--- src/rtl/sample_arbiter.sv ---
// Round-robin forwarder from the five acquisition sample queues into the host write queue.
// Each popped sample becomes a tagged byte frame: header, then data byte(s), stalled by full_write.
module sample_arbiter (
    input  logic        clk,
    input  logic        rst,
    input  logic [4:0]  en,
    input  logic [7:0]  in_din,
    input  logic        em_din,
    output logic        pp_din,
    input  logic [11:0] in_adc0,
    input  logic        em_adc0,
    output logic        pp_adc0,
    input  logic [11:0] in_adc1,
    input  logic        em_adc1,
    output logic        pp_adc1,
    input  logic [11:0] in_cadc0,
    input  logic        em_cadc0,
    output logic        pp_cadc0,
    input  logic [11:0] in_cadc1,
    input  logic        em_cadc1,
    output logic        pp_cadc1,
    input  logic        full_write,
    output logic [7:0]  out_write,
    output logic        ld_write,
    output logic        busy,
    output logic [2:0]  grant,
    output logic [15:0] frame_cnt
);

    typedef enum logic [1:0] {StIdle, StHdr, StHi, StLo} state_e;

    state_e      state_q, state_d;
    logic [2:0]  last_q, last_d;
    logic [11:0] buf_q, buf_d;
    logic [2:0]  grant_q, grant_d;
    logic [4:0]  pp_q, pp_d;
    logic        ld_q, ld_d;
    logic [7:0]  out_q, out_d;
    logic [15:0] cnt_q, cnt_d;
    logic        busy_q, busy_d;

    logic [4:0]  req;
    logic        found;
    logic [2:0]  win;
    logic [2:0]  cand;
    logic [11:0] win_data;

    // Search starts one past the last winner so every source gets a turn.
    always_comb begin
        req   = en & ~{em_cadc1, em_cadc0, em_adc1, em_adc0, em_din};
        found = 1'b0;
        win   = 3'd0;
        cand  = 3'd0;
        for (int k = 1; k <= 5; k++) begin
            cand = 3'((int'(last_q) + k) % 5);
            if (!found && req[cand]) begin
                found = 1'b1;
                win   = cand;
            end
        end
    end

    always_comb begin
        case (win)
            3'd0:    win_data = {4'b0000, in_din};
            3'd1:    win_data = in_adc0;
            3'd2:    win_data = in_adc1;
            3'd3:    win_data = in_cadc0;
            default: win_data = in_cadc1;
        endcase
    end

    always_comb begin
        state_d = state_q;
        last_d  = last_q;
        buf_d   = buf_q;
        grant_d = grant_q;
        pp_d    = 5'b00000;
        ld_d    = 1'b0;
        out_d   = out_q;
        cnt_d   = cnt_q;
        case (state_q)
            StIdle: begin
                if (found) begin
                    buf_d   = win_data;
                    grant_d = win + 3'd1;
                    pp_d    = 5'b00001 << win;
                    last_d  = win;
                    state_d = StHdr;
                end
            end
            StHdr: begin
                if (!full_write) begin
                    ld_d    = 1'b1;
                    out_d   = {grant_q, 5'b00000};
                    // DIN frames carry a single data byte
                    state_d = (grant_q == 3'd1) ? StLo : StHi;
                end
            end
            StHi: begin
                if (!full_write) begin
                    ld_d    = 1'b1;
                    out_d   = {4'b0000, buf_q[11:8]};
                    state_d = StLo;
                end
            end
            StLo: begin
                if (!full_write) begin
                    ld_d    = 1'b1;
                    out_d   = buf_q[7:0];
                    cnt_d   = cnt_q + 16'd1;
                    grant_d = 3'd0;
                    state_d = StIdle;
                end
            end
            default: state_d = StIdle;
        endcase
        busy_d = (state_d != StIdle);
    end

    always_ff @(posedge clk) begin
        if (rst) begin
            state_q <= StIdle;
            last_q  <= 3'd4;
            buf_q   <= 12'd0;
            grant_q <= 3'd0;
            pp_q    <= 5'd0;
            ld_q    <= 1'b0;
            out_q   <= 8'd0;
            cnt_q   <= 16'd0;
            busy_q  <= 1'b0;
        end else begin
            state_q <= state_d;
            last_q  <= last_d;
            buf_q   <= buf_d;
            grant_q <= grant_d;
            pp_q    <= pp_d;
            ld_q    <= ld_d;
            out_q   <= out_d;
            cnt_q   <= cnt_d;
            busy_q  <= busy_d;
        end
    end

    assign pp_din    = pp_q[0];
    assign pp_adc0   = pp_q[1];
    assign pp_adc1   = pp_q[2];
    assign pp_cadc0  = pp_q[3];
    assign pp_cadc1  = pp_q[4];
    assign ld_write  = ld_q;
    assign out_write = out_q;
    assign busy      = busy_q;
    assign grant     = grant_q;
    assign frame_cnt = cnt_q;

endmodule
--- config.mk ---
export PLATFORM = asap7
export DESIGN_NAME = sample_arbiter
export DESIGN_NICKNAME = d
export VERILOG_FILES = /design/src/rtl/sample_arbiter.sv
export SDC_FILE = /design/constraint.sdc
export NUM_CORES = 1
export LEC_CHECK = 0
export BUFFER_PORTS_ARGS = -buffer_cell BUFx2_ASAP7_75t_R
export CORE_ASPECT_RATIO = 1.2
export CORE_UTILIZATION = 50
export CORNER = BC
export CTS_CLUSTER_DIAMETER = 50
export DETAILED_ROUTE_END_ITERATION = 12
export PLACE_DENSITY = 0.85
export SYNTH_ARGS = -nofsm -noshare
export SYNTH_HDL_FRONTEND = slang
export SYNTH_SLANG_ARGS = --single-unit
--- constraint.sdc ---
# times in ps, capacitances in fF
create_clock -name clk -period 379 [get_ports clk]
set_clock_uncertainty 15 [all_clocks]
set_input_delay 0 -clock clk [delete_from_list [all_inputs] [get_ports clk]]
set_output_delay 0 -clock clk [all_outputs]
set_load 2 [all_outputs]
==> results.json, run 1 <==
{
  "status": "finished clean",
  "core_um2": 104.0,
  "port_buffers": 102,
  "vias_per_cell": 6.987,
  "grt_pass1_wl_mm": 2.201,
  "p_leak_uw": 0.04590,
  "multiInputGateArea_um2": 34.02,
  "htreeDepth": 2,
  "clkLatencyLatePin_ps": 45,
  "final_area_um2": 69.85,
  "globalplace.congestion": 0.5764,
  "cp_data_arrival_time_ps": 401,
  "cp-end-kind": "flop",
  "gr-usage-all-layers": 0.1089,
  "drv_cap": 0,
  "fillerInstances": 502,
  "hold_slack_ps": 2.041,
  "rows": 41,
  "ys_async_sr_fraction": 0,
  "slowest_stage": "OA211x2",
  "maxSlewViolCount": 0,
  "syn_inst": 449,
  "required_ps": 410,
  "criticalPathCategory": "flop to flop",
  "hpwlAfterDp_um": 958.2,
  "wl_per_cell_um": 1.968,
  "ys_types": 42,
  "final_nets": 702,
  "n_antenna_cell": 0,
  "die_area_um2": 152.7,
  "clock-root-buffer": "BUFx4",
  "start_util": 0.5149,
  "drt_iter0_drc": 113,
  "maxSlewHeadroom": 0.5447,
  "cts_buffers": 5,
  "die_h_um": 13.34,
  "worstPathMaxFanout": 18,
  "fin_crit_ps": 370.1,
  "syn2layout_area_growth_pct": 30.44,
  "cts_buffer_depth": 2,
  "synth.cell_area_um2": 53.55,
  "dr_total_vias": 5003,
  "place_area_um2": 62.13,
  "hold_class": "input port to flop",
  "fin_tns_setup_ps": 0,
  "setup_viol": 0,
  "wl_mm": 1.409,
  "antenna_left": 0,
  "grt_max_degree": 32,
  "ir_drop_mv": 9.704,
  "yosysSeqAreaShare": 0.2777,
  "syn_area_per_cell_um2": 0.1193,
  "cts.clk_slew.worst_paths_ps": 22,
  "timing_hold_violations_final": 0,
  "layout-drive-gt1-share": 0.5174,
  "final_core_util": 0.6716,
  "drt_pass1_iterations": 4,
  "grt_setup_unrepaired": "no",
  "synth.yosys.warnings": 1,
  "powerDensity_nw_per_um2": 20410,
  "grt_pass1_vias": 4884,
  "io_pins": 103,
  "seqCellArea_um2": 14.89,
  "cts_tree": "done",
  "path_cells": "BUFx3 > XOR2x2 > OR3x1 > OA211x2 > AOI211x1 > AOI211x1 > OA31x2 > OA211x2 > AND3x1 > OR4x1 > AO32x1 > BUFx2",
  "crit_path_max_incr_delay_ps": 46,
  "cts.sinks": 51,
  "ys_ff_latch": 51,
  "worst_pin_slew_ps": 145.7,
  "die_w_um": 11.45,
  "drcViolationCount": 0,
  "start_kind": "flop",
  "syn-num-nets": 518,
  "maxClockFrequency_mhz": 2702,
  "period_share": 0.9764,
  "grt_overflow": 0,
  "ys.flop_type": "DFFHQNx1"
}
-- power breakdown --
part           switching (uW)  internal, uW  total [uW]
sequential               20.9           274         295
clock                    69.9          69.8         140
combinational             507           485         991
total                     598           828        1430
-- kinds of logic (layout without fill, tap and decap cells) --
family,after synthesis,in the layout,synth area share
DFF,51,51,0.2777
AOI/OAI and AO/OA,113,113,0.2750
and+or+nand+nor,197,197,0.3341
xor gates and xnor gates,6,6,0.01851
buffers and inverters,80,265,0.08984
adders and majority gates,2,2,0.004901
-- layer usage --
layer	vias up	global-route usage	wire (um)
M7	-	0	0
M2	2558	0.2063	428
M1	1956	-	-
M4	94	0.02559	131
M3	395	0.2420	747
M5	0	0.05466	101
M6	0	0	0
-- cells in the final DEF, fill, tap and decap left out, types with 5 or more instances in the layout --
cell and instances:
AO22x1 5, BUFx3 16, OA31x2 10, OA21x2 28, DFFHQNx1 50, AND2x2 30
OAI22x1 7, AO32x1 12, OR2x2 19, OAI21x1 5, NOR2x1 14, OR3x1 26
BUFx4 5, INVx1 52, BUFx2 186, OR4x1 17, AND3x1 47, AO21x1 13
AO221x1 8, NAND2x1 31, OA211x2 10
-- Yosys cell counts (all sizes together) (2+ instances only) --
master,instances,share of area
MAJ,2,0.0049
NOR2,15,0.026
OAI22,7,0.019
AO221,8,0.022
OA31,10,0.041
AO21,14,0.023
DFFHQN,51,0.28
AND3,49,0.081
AOI21,2,0.0044
OR2,19,0.031
AO22,5,0.012
NAND2,31,0.051
OR3,27,0.044
OR4,17,0.032
OA211,10,0.022
AOI211,4,0.013
INV,55,0.047
AO31,3,0.013
OAI21,5,0.011
AOI22,4,0.011
XNOR2,5,0.016
BUF,25,0.043
AND2,31,0.052
OA21,28,0.053
AO32,12,0.026
AND4,4,0.0076
-- path summary, 6_finish.rpt --
check                            startpoint                        end  slack [ps]  cells after the start
hold / removal                 in_cadc1[11]     buf_q[11]$_SDFFE_PP0P_           2                      5
hold reg to reg   frame_cnt[3]$_SDFFE_PP0P_  frame_cnt[3]$_SDFFE_PP0P_          33                      2
setup reg to reg     last_q[2]$_SDFFE_PP1P_      buf_q[3]$_SDFFE_PP0P_           9                     12
setup / recovery     last_q[2]$_SDFFE_PP1P_      buf_q[3]$_SDFFE_PP0P_           9                     12
-- registers in the layout, indices dropped and copies added, names as in the netlist --
| register | cells |
|---|---|
| frame_cnt | 16 |
| last_q | 3 |
| pp_q | 5 |
| grant | 3 |
| out_write | 8 |
| busy | 1 |
| buf_q | 12 |
| state_q | 2 |
| ld_write | 1 |
-- critical path: cells and delay by family (launching register included) --
family	cells	cell delay, ps
buffers and inverters	2	42
flip-flops	1	38
XOR/XNOR	1	30
AO/OA/AOI/OAI	6	166
AND/OR/NAND/NOR	3	72
-- final cells by class --
type,count,share of cell area
repair buffers,202,0.2142
multi-input cells,318,0.4870
flip-flops and latches,51,0.2131
well taps,82,0.03423
inverters,55,0.03590
clock inverters,2,0.002087
clock buffers,6,0.01357
-- what timing repair did --
item / CTS / global route
setup buffers: 0 / 4
resized for setup: 0 / 3
hold endpoints to repair: 38 / 0
hold buffers: 84 / 0
endpoints found under the setup margin: 0 / 12
-- stage by stage --
step                worst slack [ps]  total power [uW]  std cells
floorplan                      31.85              1116        449
global placement               13.25              1188        620
detailed placement             6.696              1199        620
CTS                            3.590              1389        712
global route                   2.085              1464        716
finish                         8.941              1426        716
Note: power is estimated with default switching activity, not from simulation.
==> run 2: changes to the inputs <==
Settings changed: BUFFER_PORTS_ARGS -buffer_cell BUFx2_ASAP7_75t_R to default, DONT_BUFFER_PORTS from default to 1, PLACE_DENSITY 0.85 to 0.77.
==> results.json, run 2 (synthesized netlist as in run 1, its figures left out) <==
{
  "status": "finished clean",
  "fin_crit_ps": 372.8,
  "drv_cap": 0,
  "cts.clk_slew.worst_paths_ps": 22,
  "multiInputGateArea_um2": 34.15,
  "vias_per_cell": 7.515,
  "ir_drop_mv": 11.85,
  "rows": 41,
  "maxSlewHeadroom": 0.5406,
  "io_pins": 103,
  "grt_pass1_vias": 4487,
  "path_cells": "BUFx3 > AND3x2 > AOI211x1 > OR4x1 > BUFx3 > AO31x2 > AO21x1 > OR3x2 > OA21x2 > OR4x1 > BUFx2 > AO32x1 > BUFx2",
  "die_w_um": 11.45,
  "htreeDepth": 2,
  "final_nets": 619,
  "layout_commonest_cell": "BUFx2",
  "grt_max_degree": 32,
  "powerDensity_nw_per_um2": 23230,
  "core_um2": 104.0,
  "fin_tns_setup_ps": 0,
  "dr_total_vias": 4757,
  "finalPower_uw": 1481,
  "hpwlAfterDp_um": 910.5,
  "timing_hold_violations_final": 0,
  "cp-end-kind": "flop",
  "grt_overflow": 0,
  "layout-drive-gt1-share": 0.4446,
  "start_kind": "flop",
  "worst-r2r-setup-slack_ps": 6,
  "die_area_um2": 152.7,
  "maxSlewViolCount": 0,
  "final_cell_mix": "BUFx2 (105), INVx1 (52), DFFHQNx1 (51), AND3x1 (47), NAND2x1 (31)",
  "cts_buffers": 5,
  "fillerInstances": 487,
  "antenna_left": 0,
  "drt_iter0_drc": 111,
  "worst_pin_slew_ps": 147.0,
  "setup_ws_ps": 6.183,
  "cts_buffer_depth": 2,
  "p_leak_uw": 0.04149,
  "clock-root-buffer": "BUFx4",
  "start_util": 0.5149,
  "die_h_um": 13.34,
  "drcViolationCount": 0,
  "place_area_um2": 54.72,
  "hold_class": "input port to flop",
  "critPathTopFamily": "simple AND/OR/NAND/NOR gates",
  "grt_setup_unrepaired": "no",
  "cp_data_arrival_time_ps": 404,
  "gr-usage-all-layers": 0.1037,
  "drt_pass1_iterations": 4,
  "n_antenna_cell": 0,
  "crit_path_max_incr_delay_ps": 48,
  "largest_reg_flops": 16,
  "maxClockFrequency_mhz": 2682,
  "clkLatencyLatePin_ps": 44,
  "final_core_util": 0.6130,
  "pre_cts_ws_ps": 24.17,
  "globalplace.congestion": 0.5687,
  "period_share": 0.9837,
  "grt_pass1_wl_mm": 2.092,
  "wl_mm": 1.351,
  "required_ps": 410,
  "setup_viol": 0,
  "final_area_um2": 63.76,
  "cts_tree": "done",
  "slowest_stage": "DFFHQNx1",
  "port_buffers": 0,
  "cts.sinks": 51,
  "wl_per_cell_um": 2.134,
  "worstPathMaxFanout": 17,
  "criticalPathCategory": "flop to flop",
  "seqCellArea_um2": 14.87,
  "syn2layout_area_growth_pct": 19.06,
  "path_buf_inv": 4
}
-- run 2: path summary, 6_finish.rpt --
path	cells after the start	start	to
worst max-delay path	13	last_q[1]$_SDFFE_PP0P_	buf_q[3]$_SDFFE_PP0P_
worst max register to register	13	last_q[1]$_SDFFE_PP0P_	buf_q[3]$_SDFFE_PP0P_
worst min register to register	2	out_write[1]$_SDFFE_PP0P_	out_write[1]$_SDFFE_PP0P_
worst min-delay path	5	in_cadc1[11]	buf_q[11]$_SDFFE_PP0P_
-- run 2: worst register-to-register path, delay by kind of cell, from the launching register on --
kind            cells  stage delay (ps)
simple gates        4              138
buf+inv             4               75
flops               1               48
compound gates      5               99
-- run 2: power by group --
part | switching, uW | leakage [uW] | internal, uW | total, uW
Clock | 67.0 | 0.000745 | 57.4 | 124
Combinational | 525 | 0.0324 | 539 | 1060
Sequential | 19.4 | 0.00831 | 274 | 293
-- run 2: metal layers --
metal	vias up	track usage	part of all wire	routed length (um)
M1	1793	-	-	-
M2	2422	0.1978	0.31	419
M3	417	0.2177	0.49	657
M4	121	0.02766	0.10	138
M5	2	0.06166	0.096	130
M6	2	0.0004040	0	0
M7	-	0.003757	0.0037	5
-- run 2: repair_timing --
item                                    CTS  global route
hold buffers                            105             0
hold endpoints to repair                 49             0
endpoints found under the setup margin    0            12
setup buffers                             0             2
resized for setup                         0             3
-- run 2: through the flow --
stage	hold slack (ps)	instances
6_report	2.377	633
3_5_place_dp	-17.77	517
3_3_place_gp	-17.80	517
2_1_floorplan	-18.68	449
5_1_grt	1.982	633
4_1_cts	0.3120	630
-- run 2: final cells by class --
cell class,instances,share of cell area
multi-input combinational,319,0.5356
sequential,51,0.2332
timing repair buffer,118,0.1397
inverter,55,0.03933
tap,82,0.03750
clock buffer,7,0.01349
clock inverter,1,0.001143
==> run 3: changes to the inputs <==
Settings changed: PLACE_DENSITY 0.77 to default, PLACE_DENSITY_LB_ADDON from default to 0.05, RECOVER_POWER from default to 50.
==> results.json, run 3 (synthesized netlist as in run 1, its figures left out) <==
{
  "cts_buffers": 5,
  "multiInputGateArea_um2": 33.87,
  "die_h_um": 13.34,
  "cts.clk_slew.worst_paths_ps": 21,
  "finalPower_uw": 1427,
  "r2r_cells": 12,
  "syn2layout_area_growth_pct": 23.85,
  "p_int_uw": 840.8,
  "grt_setup_unrepaired": "no",
  "worstPathMaxFanout": 15,
  "core_um2": 104.0,
  "die_area_um2": 152.7,
  "n_antenna_cell": 0,
  "grt_pass1_vias": 4417,
  "port_buffers": 0,
  "clkLatencyLatePin_ps": 43,
  "dr_total_vias": 4748,
  "p_sw_uw": 586.6,
  "worst-r2r-setup-slack_ps": 6,
  "crit_path_end": "buf_q[1]$_SDFFE_PP0P_",
  "swShare": 0.4109,
  "fillerInstances": 569,
  "timing_hold_violations_final": 0,
  "powerDensity_nw_per_um2": 21520,
  "grt_max_degree": 32,
  "seqCellArea_um2": 14.89,
  "drcViolationCount": 0,
  "crit_start": "last_q[1]$_SDFFE_PP0P_",
  "timing.rr.start": "last_q[1]$_SDFFE_PP0P_",
  "status": "finished clean",
  "period_share": 0.9840,
  "die_w_um": 11.45,
  "layout-drive-gt1-share": 0.4771,
  "cts_buffer_depth": 2,
  "grt_overflow": 0,
  "cp_data_arrival_time_ps": 403,
  "hold_class": "input port to flop",
  "fin_crit_ps": 372.9,
  "setup_viol": 0,
  "largest_reg_flops": 16,
  "grt_pass1_wl_mm": 1.984,
  "maxSlewViolCount": 0,
  "vias_per_cell": 7.076,
  "final_nets": 658,
  "fin_tns_setup_ps": 0,
  "required_ps": 409,
  "pwr-share-comb": 0.707,
  "wl_mm": 1.333,
  "worst_pin_slew_ps": 146.0,
  "start_util": 0.5149,
  "final_cell_mix": "BUFx2 (142), INVx1 (52), DFFHQNx1 (50), AND3x1 (47), NAND2x1 (31)",
  "route.m3.wl_um": 657,
  "clock-root-buffer": "BUFx4",
  "rr_endpoint": "buf_q[1]$_SDFFE_PP0P_",
  "ir_drop_mv": 7.880,
  "start_kind": "flop",
  "wl_m4_um": 123,
  "drt_pass1_iterations": 4,
  "wl_m2_um": 454,
  "criticalPathCategory": "flop to flop",
  "maxSlewHeadroom": 0.5436,
  "antenna_left": 0,
  "cp-end-kind": "flop",
  "drt_iter0_drc": 144,
  "maxClockFrequency_mhz": 2681,
  "drv_cap": 0,
  "layout_commonest_cell": "BUFx2",
  "io_pins": 103,
  "gr-usage-all-layers": 0.09763,
  "power.share.clock": 0.084,
  "globalplace.congestion": 0.5576,
  "power.share.sequential": 0.210,
  "cts_tree": "done",
  "hold_start": "in_cadc1[11]",
  "cts.sinks": 51,
  "htreeDepth": 2,
  "rows": 41,
  "wl_per_cell_um": 1.987,
  "p_leak_uw": 0.04296,
  "hpwlAfterDp_um": 905.9
}
[run 3: cell count changes in the layout (fill, tap and decap cells not counted), sizes merged]
cell   before  now
BUF       125  165
INV        56   55
OA211      11   10
[run 3: area by class of cell]
cell class	count	area share
clock buffers	7	0.01297
inverters	55	0.03781
multi-input cells	318	0.5107
flip-flops and latches	51	0.2244
well taps	82	0.03605
repair buffers	158	0.1781
[run 3: how the worst min path moves through the flow]
stage / endpoint / slack [ps] / depth (start not counted)
floorplan: state_q[0]$_SDFF_PP0_ / -19 / 1
global placement: ld_write$_SDFF_PP0_ / -18 / 1
detailed placement: ld_write$_SDFF_PP0_ / -18 / 1
CTS: buf_q[9]$_SDFFE_PP0P_ / -27 / 3
global route: buf_q[11]$_SDFFE_PP0P_ / 0.9 / 5
finish: buf_q[11]$_SDFFE_PP0P_ / 2 / 5
[run 3: what timing repair did]
item	CTS	global route
endpoints found under the hold margin	49	12
endpoints found under the setup margin	0	10
hold buffers	107	34
setup buffers	0	3
resized for setup	0	1
[run 3: through the flow]
stage               hold WS [ps]  cells  utilization  cell area [um2]  worst slack [ps]
floorplan                 -18.68    449            -            53.55             31.85
global placement          -17.85    520       0.5280            54.92             14.31
detailed placement        -17.83    520       0.5280            54.92             9.095
CTS                       -26.91    634       0.6113            63.58             5.212
global route              0.8761    671       0.6377            66.32           0.06617
finish                     1.613    671       0.6377            66.32             6.068
[run 3: power groups by stage]
| stage | combinational, uW | clock, uW | sequential [uW] |
|---|---|---|---|
| after floorplan | 816 | 0 | 300 |
| after global placement | 868 | 0 | 306 |
| after detailed placement | 869 | 0 | 307 |
| after CTS | 959 | 120 | 298 |
| after global routing | 1040 | 125 | 301 |
| final | 1010 | 119 | 299 |
[run 3: critical path, cell delays in order (launching register included)]
cell and delay [ps]:
DFFHQNx1 44, BUFx3 26, XNOR2x2 30, AND2x2 19, OA21x2 18, OR4x1 34, AO22x1 25, OA31x2 25
OA211x2 44, AND3x1 19, BUFx2 13, OR4x1 28, AO32x1 24
[run 3: layer usage]
layer  GRT usage  vias to the layer above  share of wire
M7      0.002254                        -              0
M6     0.0004040                        0              0
M5       0.04550                        0          0.074
M4       0.02792                       83          0.092
M3        0.2041                      346           0.49
M2        0.1972                     2453           0.34
M1             -                     1866              -
